$ cat src/rtl/warmboot_sequencer_if.sv
// Signal bundle between the bootloader side of the board top and warmboot_sequencer.
// boot_req is a level whose rising edge requests a boot; there is no ready, and edges seen while busy are dropped.
interface warmboot_sequencer_if;
   logic       boot_req;
   logic [1:0] image_sel;
   logic       spi_cs;
   logic       usb_pu;
   logic       wb_s1;
   logic       wb_s0;
   logic       wb_boot;
   logic       busy;
   logic [2:0] dbg_state;

   modport master (
      output boot_req, image_sel, spi_cs,
      input  usb_pu, wb_s1, wb_s0, wb_boot, busy, dbg_state
   );

   modport slave (
      input  boot_req, image_sel, spi_cs,
      output usb_pu, wb_s1, wb_s0, wb_boot, busy, dbg_state
   );
endinterface

$ cat src/rtl/warmboot_sequencer.sv
// Orderly hand-off from the bootloader to the user image: wait for flash idle,
// drop the USB pull-up for a host-visible disconnect, then pulse SB_WARMBOOT.
module warmboot_sequencer #(
   parameter int unsigned SETTLE_CYCLES    = 64,
   parameter int unsigned DETACH_CYCLES    = 480000,
   parameter int unsigned BOOT_HOLD_CYCLES = 16
) (
   input  logic                 clk_48mhz,
   input  logic                 reset,
   warmboot_sequencer_if.slave  bus
);

   localparam int unsigned MAX_A = (SETTLE_CYCLES > DETACH_CYCLES) ? SETTLE_CYCLES : DETACH_CYCLES;
   localparam int unsigned MAX_C = (MAX_A > BOOT_HOLD_CYCLES) ? MAX_A : BOOT_HOLD_CYCLES;
   localparam int unsigned CW    = $clog2(MAX_C + 1);

   localparam logic [CW-1:0] SETTLE_LAST = CW'(SETTLE_CYCLES - 1);
   localparam logic [CW-1:0] DETACH_LAST = CW'(DETACH_CYCLES - 1);
   localparam logic [CW-1:0] BOOT_LAST   = CW'(BOOT_HOLD_CYCLES - 1);
   localparam logic [CW-1:0] CNT_ONE     = CW'(1);

   typedef enum logic [2:0] {
      IDLE     = 3'd0,
      WAIT_SPI = 3'd1,
      DETACH   = 3'd2,
      ARM      = 3'd3,
      FIRE     = 3'd4,
      HALT     = 3'd5
   } state_e;

   state_e          state_q, state_d;
   logic [CW-1:0]   cnt_q, cnt_d;
   logic [1:0]      sel_q, sel_d;
   logic            boot_req_q;
   logic            req_edge;

   assign req_edge = bus.boot_req & ~boot_req_q;

   // boot_req_q resets high so a request held through reset is not taken as an edge.
   always_ff @(posedge clk_48mhz) begin
      if (reset) begin
         state_q    <= IDLE;
         cnt_q      <= '0;
         sel_q      <= 2'b00;
         boot_req_q <= 1'b1;
      end else begin
         state_q    <= state_d;
         cnt_q      <= cnt_d;
         sel_q      <= sel_d;
         boot_req_q <= bus.boot_req;
      end
   end

   always_comb begin
      state_d = state_q;
      cnt_d   = cnt_q;
      sel_d   = sel_q;
      unique case (state_q)
         IDLE: begin
            if (req_edge) begin
               sel_d   = bus.image_sel;
               state_d = WAIT_SPI;
               cnt_d   = '0;
            end
         end
         WAIT_SPI: begin
            // Any low sample restarts the settle window.
            if (!bus.spi_cs) begin
               cnt_d = '0;
            end else if (cnt_q == SETTLE_LAST) begin
               state_d = DETACH;
               cnt_d   = '0;
            end else begin
               cnt_d = cnt_q + CNT_ONE;
            end
         end
         DETACH: begin
            if (cnt_q == DETACH_LAST) begin
               state_d = ARM;
               cnt_d   = '0;
            end else begin
               cnt_d = cnt_q + CNT_ONE;
            end
         end
         ARM: begin
            state_d = FIRE;
            cnt_d   = '0;
         end
         FIRE: begin
            if (cnt_q == BOOT_LAST) begin
               state_d = HALT;
               cnt_d   = '0;
            end else begin
               cnt_d = cnt_q + CNT_ONE;
            end
         end
         HALT: begin
            state_d = HALT;
         end
         default: begin
            state_d = IDLE;
            cnt_d   = '0;
         end
      endcase
   end

   // Outputs decode registered state only, so they move on the same edge as the state.
   always_comb begin
      bus.usb_pu    = (state_q == IDLE) || (state_q == WAIT_SPI);
      bus.wb_boot   = (state_q == FIRE);
      bus.busy      = (state_q != IDLE);
      bus.wb_s1     = 1'b0;
      bus.wb_s0     = 1'b0;
      bus.dbg_state = state_q;
      if ((state_q == ARM) || (state_q == FIRE) || (state_q == HALT)) begin
         bus.wb_s1 = sel_q[1];
         bus.wb_s0 = sel_q[0];
      end
   end

endmodule

$ cat src/flat_wrapper.sv
// flat-port wrapper written by rule: the top's interface ports become plain ports
module warmboot_sequencer_flat 
#(
   parameter int unsigned SETTLE_CYCLES    = 64,
   parameter int unsigned DETACH_CYCLES    = 480000,
   parameter int unsigned BOOT_HOLD_CYCLES = 16
)
  (clk_48mhz, reset, bus_boot_req, bus_image_sel, bus_spi_cs, bus_usb_pu, bus_wb_s1, bus_wb_s0, bus_wb_boot, bus_busy, bus_dbg_state);
  warmboot_sequencer_if bus_i ();
  input  logic clk_48mhz;
  input  logic reset;
  input wire logic [$bits(bus_i.boot_req)-1:0] bus_boot_req;
  input wire logic [$bits(bus_i.image_sel)-1:0] bus_image_sel;
  input wire logic [$bits(bus_i.spi_cs)-1:0] bus_spi_cs;
  output wire logic [$bits(bus_i.usb_pu)-1:0] bus_usb_pu;
  output wire logic [$bits(bus_i.wb_s1)-1:0] bus_wb_s1;
  output wire logic [$bits(bus_i.wb_s0)-1:0] bus_wb_s0;
  output wire logic [$bits(bus_i.wb_boot)-1:0] bus_wb_boot;
  output wire logic [$bits(bus_i.busy)-1:0] bus_busy;
  output wire logic [$bits(bus_i.dbg_state)-1:0] bus_dbg_state;
  assign bus_i.boot_req = bus_boot_req;
  assign bus_i.image_sel = bus_image_sel;
  assign bus_i.spi_cs = bus_spi_cs;
  assign bus_usb_pu = bus_i.usb_pu;
  assign bus_wb_s1 = bus_i.wb_s1;
  assign bus_wb_s0 = bus_i.wb_s0;
  assign bus_wb_boot = bus_i.wb_boot;
  assign bus_busy = bus_i.busy;
  assign bus_dbg_state = bus_i.dbg_state;
  warmboot_sequencer #(.SETTLE_CYCLES(SETTLE_CYCLES), .DETACH_CYCLES(DETACH_CYCLES), .BOOT_HOLD_CYCLES(BOOT_HOLD_CYCLES)) u_core (.clk_48mhz(clk_48mhz), .reset(reset), .bus(bus_i));
endmodule
$ cat config.mk
export PLATFORM = asap7
export DESIGN_NAME = warmboot_sequencer_flat
export DESIGN_NICKNAME = d
export VERILOG_FILES = /design/src/rtl/warmboot_sequencer_if.sv /design/src/rtl/warmboot_sequencer.sv /design/src/flat_wrapper.sv
export SDC_FILE = /design/constraint.sdc
export NUM_CORES = 1
export LEC_CHECK = 0
export ABC_AREA = 0
export BUFFER_PORTS_ARGS = -buffer_cell BUFx3_ASAP7_75t_R
export CORE_ASPECT_RATIO = 0.5
export CORE_MARGIN = 1
export CORE_UTILIZATION = 45
export CORNER = TC
export DETAILED_ROUTE_END_ITERATION = 12
export PLACE_DENSITY = 0.7
export SYNTH_ARGS = -nofsm -noshare
export SYNTH_HDL_FRONTEND = slang
export SYNTH_SLANG_ARGS = --single-unit
export TNS_END_PERCENT = 5
$ cat constraint.sdc
# times in ps, capacitances in fF
create_clock -name clk_48mhz -period 601 [get_ports clk_48mhz]
set_clock_uncertainty 15 [all_clocks]
set_input_delay 60.1 -clock clk_48mhz [delete_from_list [all_inputs] [get_ports clk_48mhz]]
set_output_delay 60.1 -clock clk_48mhz [all_outputs]
set_load 0.5 [all_outputs]
==> results.toml, run 1 <==
[logic_synthesis]
ys_seq_area_share_pct = 36.93
synth_cells = 150
yosysTopAreaCell = "DFFHQNx1"
yosys-top-cells-area = "DFFHQNx1 37%, AND3x1 5.8%, OAI21x1 5.3%"
avgSynthCellArea_um2 = 0.1316
synth_comb_area_leader = "simple AND/OR/NAND/NOR gates"
synth_top_cell_area_share_pct = 36.93
ys.flop_type = "DFFHQNx1"
synthAdderAreaFrac_pct = 0
yosysUniqueCellTypes = 31
ys_warn_count = 1
ys_top_cells_by_count = "25 x DFFHQNx1, 13 x AND3x1, 11 x NAND2x1, 10 x AND2x2"
ys_ff_latch = 25
async_reset_ff_share_pct = 0
synth_xor_area_share_pct = 5.687
synth-simple-area-share_pct = 38.40
syn-cell-area_um2 = 19.74
yosysMostFrequentCell = "DFFHQNx1"
synth_compound_area_share_pct = 13.00
syn_nets = 156

[clocking]
clkLatencyLatePin_ps = 49
cts_setup_buffers = 0
cts_sinks = 25
root_buffer = "BUFx2"
cts_resized = 0
cts_tree = "built"
cts_max_level = 1
clk_path_buf_depth = 2
holdBufCountCts = 0
cts_buffers = 3
cts.clk_slew.worst_paths_ps = 40

[finish]
syn_to_final_growth_pct = 8.569
regArea_um2 = 7.290
antennaDiodeCount = 0
multiInputGateArea_um2 = 11.27
nets = 167
fillerInstances = 240
drive_gt1_share_pct = 32.50
fin_area_um2 = 21.43

[timing]
hold_slack_ps = 7.636
finalHoldViolCount = 0
fmax_mhz = 2895
rsz0062_at_grt = "false"
worst_pin_slew_ps = 94.44
setup_violations = 0
setup_tns_ps = 0
period_share_pct = 57.48
layout_min_cycle_time_ps = 345.4
slew_headroom_pct = 70.49
slew_viol_final = 0

[worst_setup_path]
cp_top_family = "simple AND/OR/NAND/NOR gates"
worstPathRequired_ps = 625
worstSetupPathType = "flop to flop"
critPathCaptureType = "flop"
cp_cell_sequence = "OR5x1 -> OR4x1 -> AO21x2 -> OR5x1 -> XOR2x2 -> AND2x4"
r2r-end = "u_core.cnt_q[18]$_SDFFE_PP0P_"
cp.arrival_ps = 370
r2r-start = "u_core.cnt_q[3]$_SDFFE_PP0P_"
rr_worst_depth = 6
crit_buf_inv = 0
ff2ff_setup_slack_ps = 256
timing.critical_path.mode_cell = "OR5x1"
crit_path_max_fanout = 6
max_stage_delay_ps = 75
slowest_stage = "DFFHQNx1"
start_kind = "flop"

[floorplan]
std_cell_rows = 17
die_height_um = 6.683
pin_count = 14
initial_core_util_pct = 46.31
core_area_um2 = 42.63
die_area_um2 = 75.96
dieWidth_um = 11.37

[place]
dp_hpwl_um = 226.5
io_buffers = 13
place_area_um2 = 21.14
place_congestion = 0.5131

[power]
peakVddDrop_v = 0.001027
powerDensity_mw_per_mm2 = 3637
leakagePower_uw = 0.02101

[global_routing]
grt_pass1_vias = 1186
grt_busiest_layer = "M2"
m2_usage_pct = 11.63
grt_use_m3_pct = 10.11
overflow = 0
grt_pass1_wl_um = 499
grt_max_degree = 18
grt_util_m4_pct = 1.898
track_usage_pct = 5.130

[run]
maxCapViolations = 0

[hold_path]
hold_depth = 2
min_from = "reset"
whs_endpoint = "u_core.bus.dbg_state[2]$_SDFFE_PP0P_"
hold_class = "input port to flop"

[route]
via_per_inst = 6.361
drc = 0
dr_total_vias = 1234
ant_nets = 0
routed_wl_um = 285
routedWlPerCell_um = 1.469
firstDrtPassIters = 3
first_iter_violations = 35

[outcome]
status = "finished, final reports clean"
layout make-up:
cell class	instances	area share, %
Clock buffer	4	1.361
Timing Repair Buffer	13	5.306
Sequential cell	25	34.01
Inverter	10	2.109
Multi-Input combinational cell	108	52.58
Tap cell	34	4.626
power breakdown:
| part | switching [µW] | leakage [µW] | internal, µW |
|---|---|---|---|
| Combinational | 3.71 | 0.0153 | 3.15 |
| Sequential | 0.798 | 0.00548 | 49.4 |
| Clock | 14.0 | 0.000273 | 6.82 |
worst max-delay path by stage:
| stage | from | to | slack (ps) | cells past startpoint |
|---|---|---|---|---|
| global route | u_core.cnt_q[3]$_SDFFE_PP0P_ | u_core.cnt_q[18]$_SDFFE_PP0P_ | 250 | 6 |
| detailed placement | u_core.cnt_q[3]$_SDFFE_PP0P_ | u_core.cnt_q[18]$_SDFFE_PP0P_ | 261 | 6 |
| global placement | u_core.cnt_q[3]$_SDFFE_PP0P_ | u_core.cnt_q[18]$_SDFFE_PP0P_ | 263 | 6 |
| finish | u_core.cnt_q[3]$_SDFFE_PP0P_ | u_core.cnt_q[18]$_SDFFE_PP0P_ | 256 | 6 |
| CTS | u_core.cnt_q[3]$_SDFFE_PP0P_ | u_core.cnt_q[18]$_SDFFE_PP0P_ | 256 | 6 |
| floorplan | u_core.cnt_q[4]$_SDFFE_PP0P_ | u_core.cnt_q[18]$_SDFFE_PP0P_ | 271 | 6 |
through the flow:
stage / std cells / power (µW) / util (%) / setup WS, ps
6_report: 194 / 77.94 / 50.27 / 255.6
5_1_grt: 194 / 79.88 / 50.27 / 250.2
4_1_cts: 194 / 78.40 / 50.27 / 256.1
3_5_place_dp: 190 / 59.44 / 49.59 / 260.8
3_3_place_gp: 190 / 59.38 / 49.59 / 263.1
2_1_floorplan: 150 / 58.31 / - / 270.7
cell usage in the layout (no fill, tap or decap), drive strengths merged, types with 2 or more instances in the layout:
cell / n
XOR2: 6
INV: 10
AO21: 8
BUF: 17
AOI21: 2
OAI21: 9
NAND3: 2
DFFHQN: 25
NAND2: 11
OR4: 6
AND3: 14
OR5: 2
AND2: 12
OR2: 7
AND4: 4
OA211: 2
NOR3: 2
OR3: 8
NOR2: 9
metal layers:
layer	vias to the layer above	wire, µm
M6	0	0
M5	0	6
M1	533	-
M4	4	21
M7	-	0
M2	650	129
M3	47	128
state kept, by name, summed over array words and instances (netlist names):
register,count
u_core.sel_q,2
u_core.cnt_q,19
u_core.bus.dbg_state,3
u_core.boot_req_q,1
worst reg2reg max path: stages, from the launching register on:
cell	delay, ps
DFFHQNx1	75
OR5x1	63
OR4x1	41
AO21x2	32
OR5x1	54
XOR2x2	38
AND2x4	18
cell families (layout without fill, tap and decap cells):
| group | Yosys count | count (layout) |
|---|---|---|
| AOI/OAI and AO/OA | 23 | 23 |
| xor gates and xnor gates | 7 | 7 |
| buffers and inverters | 17 | 27 |
| DFF | 25 | 25 |
| and+or+nand+nor | 78 | 78 |
(Power assumes the default switching activity.)
==> inputs of run 2 (changes only) <==
- PLACE_DENSITY: 0.7 -> 0.72
- clock period: 601 -> 310 ps (I/O delays scaled with it)
==> results.toml, run 2 (same netlist as run 1, synthesis figures left out) <==
[outcome]
status = "finished, final reports clean"

[floorplan]
pin_count = 14
dieWidth_um = 11.37
initial_core_util_pct = 46.31
die_height_um = 6.683
std_cell_rows = 17
core_area_um2 = 42.63
die_area_um2 = 75.96

[worst_setup_path]
crit_path_max_fanout = 9
r2r-start = "u_core.cnt_q[0]$_SDFFE_PP0P_"
start_kind = "flop"
cp_cell_sequence = "OR3x1 -> BUFx3 -> OR3x1 -> OAI21x1 -> AND4x2 -> NOR2x2 -> AND2x2"
timing.critical_path.mode_cell = "OR3x1"
rr_worst_depth = 7
worstPathRequired_ps = 345
max_stage_delay_ps = 63
worstSetupPathType = "flop to flop"
slowest_stage = "DFFHQNx1"
cp.arrival_ps = 344
crit_buf_inv = 1
critPathCaptureType = "flop"
r2r-end = "u_core.cnt_q[14]$_SDFFE_PP0P_"
ff2ff_setup_slack_ps = 2
cp_top_family = "simple AND/OR/NAND/NOR gates"

[timing]
finalHoldViolCount = 0
layout_min_cycle_time_ps = 308.5
setup_tns_ps = 0
slew_headroom_pct = 84.85
setup_violations = 0
fmax_mhz = 3242
slew_viol_final = 0
worst_pin_slew_ps = 48.47
rsz0062_at_grt = "true"
period_share_pct = 99.51

[finish]
top_register = "u_core.cnt_q"
syn_to_final_growth_pct = 23.56
drive_gt1_share_pct = 44.85
largest_register_ff_count = 19
antennaDiodeCount = 0
nets = 201
final_cell_mix = "40 x BUFx3, 25 x DFFHQNx1, 13 x AND3x1"
final_cells = 228
layout.cells.most_common = "BUFx3"
utilization_pct = 57.22

[global_routing]
grt_max_degree = 18
grt_pass1_vias = 1345
grt_pass1_wl_um = 543
track_usage_pct = 5.610
overflow = 0

[power]
clockPowerShare_pct = 26.3
peakVddDrop_v = 0.001741
leakagePower_uw = 0.02710
switching_share_pct = 24.29
p_comb_share_pct = 11.3
internal-power_uw = 117.2
seq_power_share_pct = 62.4
powerDensity_mw_per_mm2 = 6345
switching_power_uw = 37.59
finalPower_uw = 154.8

[clocking]
cts_max_level = 1
cts_tree = "built"
clk_path_buf_depth = 2
clkLatencyLatePin_ps = 50
cts.clk_slew.worst_paths_ps = 40
cts_buffers = 3
cts_sinks = 25
root_buffer = "BUFx2"

[place]
dp_hpwl_um = 251.1
place_inst = 215
place_congestion = 0.5126
io_buffers = 13

[hold_path]
whs_endpoint = "u_core.boot_req_q$_SDFF_PP1_"
min_from = "reset"
hold_class = "input port to flop"
hold_depth = 3

[route]
routedWlPerCell_um = 1.482
first_iter_violations = 47
dr_total_vias = 1429
routed_wl_um = 338
via_per_inst = 6.268
firstDrtPassIters = 3
ant_nets = 0
drc = 0

[run]
maxCapViolations = 0
## run 2: through the flow
stage | hold slack, ps | worst slack (ps) | cell area (µm²)
final | 6.062 | 1.519 | 24.39
after global routing | 2.864 | -2.766 | 24.39
after CTS | 2.565 | 1.658 | 24.23
after detailed placement | 39.71 | -8.165 | 23.33
after global placement | 39.35 | -4.758 | 23.33
after floorplan | 26.67 | -17.29 | 19.74
## run 2: worst max path at each step
stage	startpoint	endpoint	slack (ps)	depth (start not counted)
after floorplan	u_core.cnt_q[3]$_SDFFE_PP0P_	u_core.cnt_q[18]$_SDFFE_PP0P_	-17	6
after global placement	u_core.cnt_q[5]$_SDFFE_PP0P_	u_core.cnt_q[18]$_SDFFE_PP0P_	-5	6
after detailed placement	u_core.cnt_q[5]$_SDFFE_PP0P_	u_core.cnt_q[18]$_SDFFE_PP0P_	-8	6
after CTS	u_core.cnt_q[6]$_SDFFE_PP0P_	u_core.cnt_q[16]$_SDFFE_PP0P_	2	6
after global routing	u_core.cnt_q[5]$_SDFFE_PP0P_	u_core.cnt_q[11]$_SDFFE_PP0P_	-3	7
final	u_core.cnt_q[0]$_SDFFE_PP0P_	u_core.cnt_q[14]$_SDFFE_PP0P_	2	7
## run 2: repair_timing
action	CTS	global route
gates cloned	0	1
endpoints found under the hold margin	7	0
pin swaps	2	5
endpoints found under the setup margin	10	10
hold buffers	6	0
setup buffers	2	0
gates resized for setup	0	2
## run 2: layout make-up
type                            instances  area, µm²
Clock buffer                            4     0.2916
Fill cell                             243      18.24
Inverter                               10     0.4520
Multi-Input combinational cell        109      11.43
Sequential cell                        25      7.290
Tap cell                               34     0.9914
Timing Repair Buffer                   46      3.937
## run 2: power by group through the flow
stage	clock network (µW)	registers, µW	logic (µW)
2_1_floorplan	0	101	12.1
3_3_place_gp	0	101	14.7
3_5_place_dp	0	101	14.7
4_1_cts	42.0	96.5	16.4
5_1_grt	44.5	96.6	18.4
6_report	40.7	96.6	17.5
## run 2: worst min-delay path, cell delays in order
cell	delay (ps)
BUFx2	15
BUFx3	21
OR2x2	24
## run 2: routing by layer
layer	up-vias	track usage [%]	wire length, µm
M6	0	0	0
M5	0	1.781	9
M1	602	-	-
M2	756	12.23	136
M7	-	0	0
M4	9	1.681	30
M3	62	11.57	161
==> inputs of run 3 (changes only) <==
- ABC_AREA: 0 -> 1
- MAX_ROUTING_LAYER: not set -> M5
==> results.toml, run 3 <==
[power]
seq_power_share_pct = 30.5
leakagePower_uw = 0.02567
switching_power_uw = 182.3
p_comb_share_pct = 59.2
peakVddDrop_v = 0.01131
clockPowerShare_pct = 10.3
powerDensity_mw_per_mm2 = 14580
switching_share_pct = 44.85
internal-power_uw = 224.1

[finish]
antennaDiodeCount = 0
layout.cells.most_common = "NOR2x1"
largest_register_ff_count = 19
utilization_pct = 52.41
fin_area_um2 = 27.88
syn_to_final_growth_pct = 14.08
final_cell_mix = "30 x NOR2x1, 23 x NAND2x1, 22 x DFFHQNx1"
nets = 224
fillerInstances = 268
drive_gt1_share_pct = 39.17
top_register = "u_core.cnt_q"

[logic_synthesis]
yosysUniqueCellTypes = 30
yosysMostFrequentCell = "NOR2x1"
yosysTopAreaCell = "DFFHQNx1"
synth_top_cell_area_share_pct = 29.83
ys_warn_count = 1
ys_ff_latch = 25
ys.flop_type = "DFFHQNx1"
ys_seq_area_share_pct = 29.83
synth_cells = 189
async_reset_ff_share_pct = 0
avgSynthCellArea_um2 = 0.1293
syn-cell-area_um2 = 24.44
yosys-top-cells-area = "DFFHQNx1 30%, NOR2x1 11%, NOR2x2 8.4%"
ys_top_cells_by_count = "30 x NOR2x1, 25 x DFFHQNx1, 23 x NAND2x1, 16 x INVx1, 14 x NOR2x2"
syn_nets = 195

[worst_setup_path]
crit_buf_inv = 2
critPathCaptureType = "flop"
cp_cell_sequence = "BUFx3 -> OR3x1 -> AOI21x1 -> NOR2x2 -> NAND2x2 -> OAI21x1 -> BUFx10 -> NOR2x1"
crit_path_max_fanout = 15
r2r-start = "u_core.bus.dbg_state[1]$_SDFFE_PP0P_"
ff2ff_setup_slack_ps = 9
cp.arrival_ps = 322
r2r-end = "u_core.cnt_q[9]$_SDFFE_PP0P_"
cp_top_family = "simple AND/OR/NAND/NOR gates"
worstPathRequired_ps = 332
critPathCapture = "u_core.cnt_q[9]$_SDFFE_PP0P_"
worstSetupPathType = "flop to flop"
max_stage_delay_ps = 77
crit_path_start = "u_core.bus.dbg_state[1]$_SDFFE_PP0P_"
rr_worst_depth = 8
start_kind = "flop"
slowest_stage = "DFFHQNx2"
cp.depth = 8

[route]
ant_nets = 0
firstDrtPassIters = 2
first_iter_violations = 21
route.m4.wl_um = 25
routed-wl-m3_um = 171
via_per_inst = 5.910
routedWlPerCell_um = 1.427
dr_total_vias = 1507
routed_wl_um = 364
wl_m2_um = 157
highest_layer = "M5"
drc = 0

[floorplan]
die_area_um2 = 89.57
pin_count = 14
std_cell_rows = 19
core_area_um2 = 53.19
dieWidth_um = 12.42
die_height_um = 7.211
initial_core_util_pct = 45.94

[clocking]
cts_tree = "built"
cts_buffers = 3
cts_max_level = 1
root_buffer = "BUFx2"
cts_sinks = 25
cts.clk_slew.worst_paths_ps = 44
clk_path_buf_depth = 2
clkLatencyLatePin_ps = 51

[timing]
layout_min_cycle_time_ps = 300.6
fmax_mhz = 3327
period_share_pct = 96.97
setup_violations = 0
finalHoldViolCount = 0
slew_viol_final = 0
worst_pin_slew_ps = 61.09
slew_headroom_pct = 80.91

[outcome]
status = "finished, final reports clean"

[run]
maxCapViolations = 0

[global_routing]
grt_max_degree = 16
grt_pass1_vias = 1432
grt_pass1_wl_um = 604
track_usage_pct = 6.858
overflow = 0

[place]
place_congestion = 0.5402
io_buffers = 13
place_area_um2 = 26.46
dp_hpwl_um = 287.8

[hold_path]
hold_class = "input port to flop"
run 3: changes by cell type in the layout (fill, tap and decap cells not counted), moves of 5 or more:
cell     previous run  this run
INVx1               9        16
NAND2x1            11        23
BUFx3              40        21
AND3x1             13         2
OR2x2               6         1
OR4x1               5         0
NOR2x1              8        30
NOR2x2              2        14
run 3: power groups by stage:
stage / clock [µW] / combinational [µW] / sequential, µW
after CTS: 43.4 / 236 / 125
after global placement: 0 / 234 / 129
after detailed placement: 0 / 235 / 129
final: 42.0 / 241 / 124
after global routing: 45.5 / 252 / 125
after floorplan: 0 / 195 / 130
run 3: kinds of logic (layout without fill, tap and decap cells):
family          count (synthesis)  in the layout  share of synthesized area (%)
compound gates                 26             26                          11.52
xor+xnor                        9              9                          5.907
buf+inv                        27             55                          8.234
flops                          25             25                          29.83
simple gates                  102            102                          44.51
run 3: worst min path at each step:
stage	cells after the start	endpoint	from
finish	3	u_core.sel_q[1]$_SDFFE_PP0P_	bus_image_sel[1]
global route	3	u_core.sel_q[0]$_SDFFE_PP0P_	bus_image_sel[0]
CTS	3	u_core.sel_q[0]$_SDFFE_PP0P_	bus_image_sel[0]
detailed placement	2	u_core.bus.dbg_state[0]$_SDFFE_PP0P_	reset
global placement	2	u_core.cnt_q[18]$_SDFFE_PP0P_	reset
floorplan	1	u_core.boot_req_q$_SDFF_PP1_	bus_boot_req
run 3: layout make-up:
| class | instances | area (µm²) | share of cell area [%] |
|---|---|---|---|
| flip-flops and latches | 25 | 7.334 | 26.31 |
| clock buffers | 4 | 0.2916 | 1.046 |
| multi-input cells | 137 | 15.27 | 54.76 |
| inverters | 22 | 1.181 | 4.236 |
| repair buffers | 29 | 2.697 | 9.676 |
| well taps | 38 | 1.108 | 3.975 |
run 3: layer usage:
layer  vias to the layer above  track usage, %
M2                         805           12.30
M7                           -               -
M6                           0               -
M5                           0           1.381
M1                         643               -
M4                          14           1.584
M3                          45           10.28
run 3: through the flow:
| step | setup TNS [ps] | hold slack (ps) | setup slack, ps | total power [µW] | cells |
|---|---|---|---|---|---|
| 2_1_floorplan | 0 | 26.67 | 4.374 | 324.8 | 189 |
| 6_report | 0 | 10.61 | 9.400 | 406.5 | 255 |
| 5_1_grt | -0.1977 | 8.036 | -0.1977 | 421.8 | 255 |
| 3_3_place_gp | 0 | 35.89 | 12.74 | 362.5 | 240 |
| 3_5_place_dp | 0 | 36.65 | 6.878 | 363.6 | 240 |
| 4_1_cts | 0 | 9.754 | 0.7724 | 404.5 | 249 |
run 3: what timing repair did:
item / 4_1_cts / 5_1_grt
hold endpoints to repair: 5 / 0
setup buffers: 0 / 6
pin swaps: 0 / 6
setup endpoints to repair: 1 / 14
hold buffers: 5 / 0
gates resized for setup: 1 / 4
run 3: worst register-to-register path: cells and delay by family (launching register included):
family	cells	stage delay (ps)
DFF	1	77
AOI/OAI and AO/OA	2	35
and+or+nand+nor	4	96
buffers and inverters	2	63
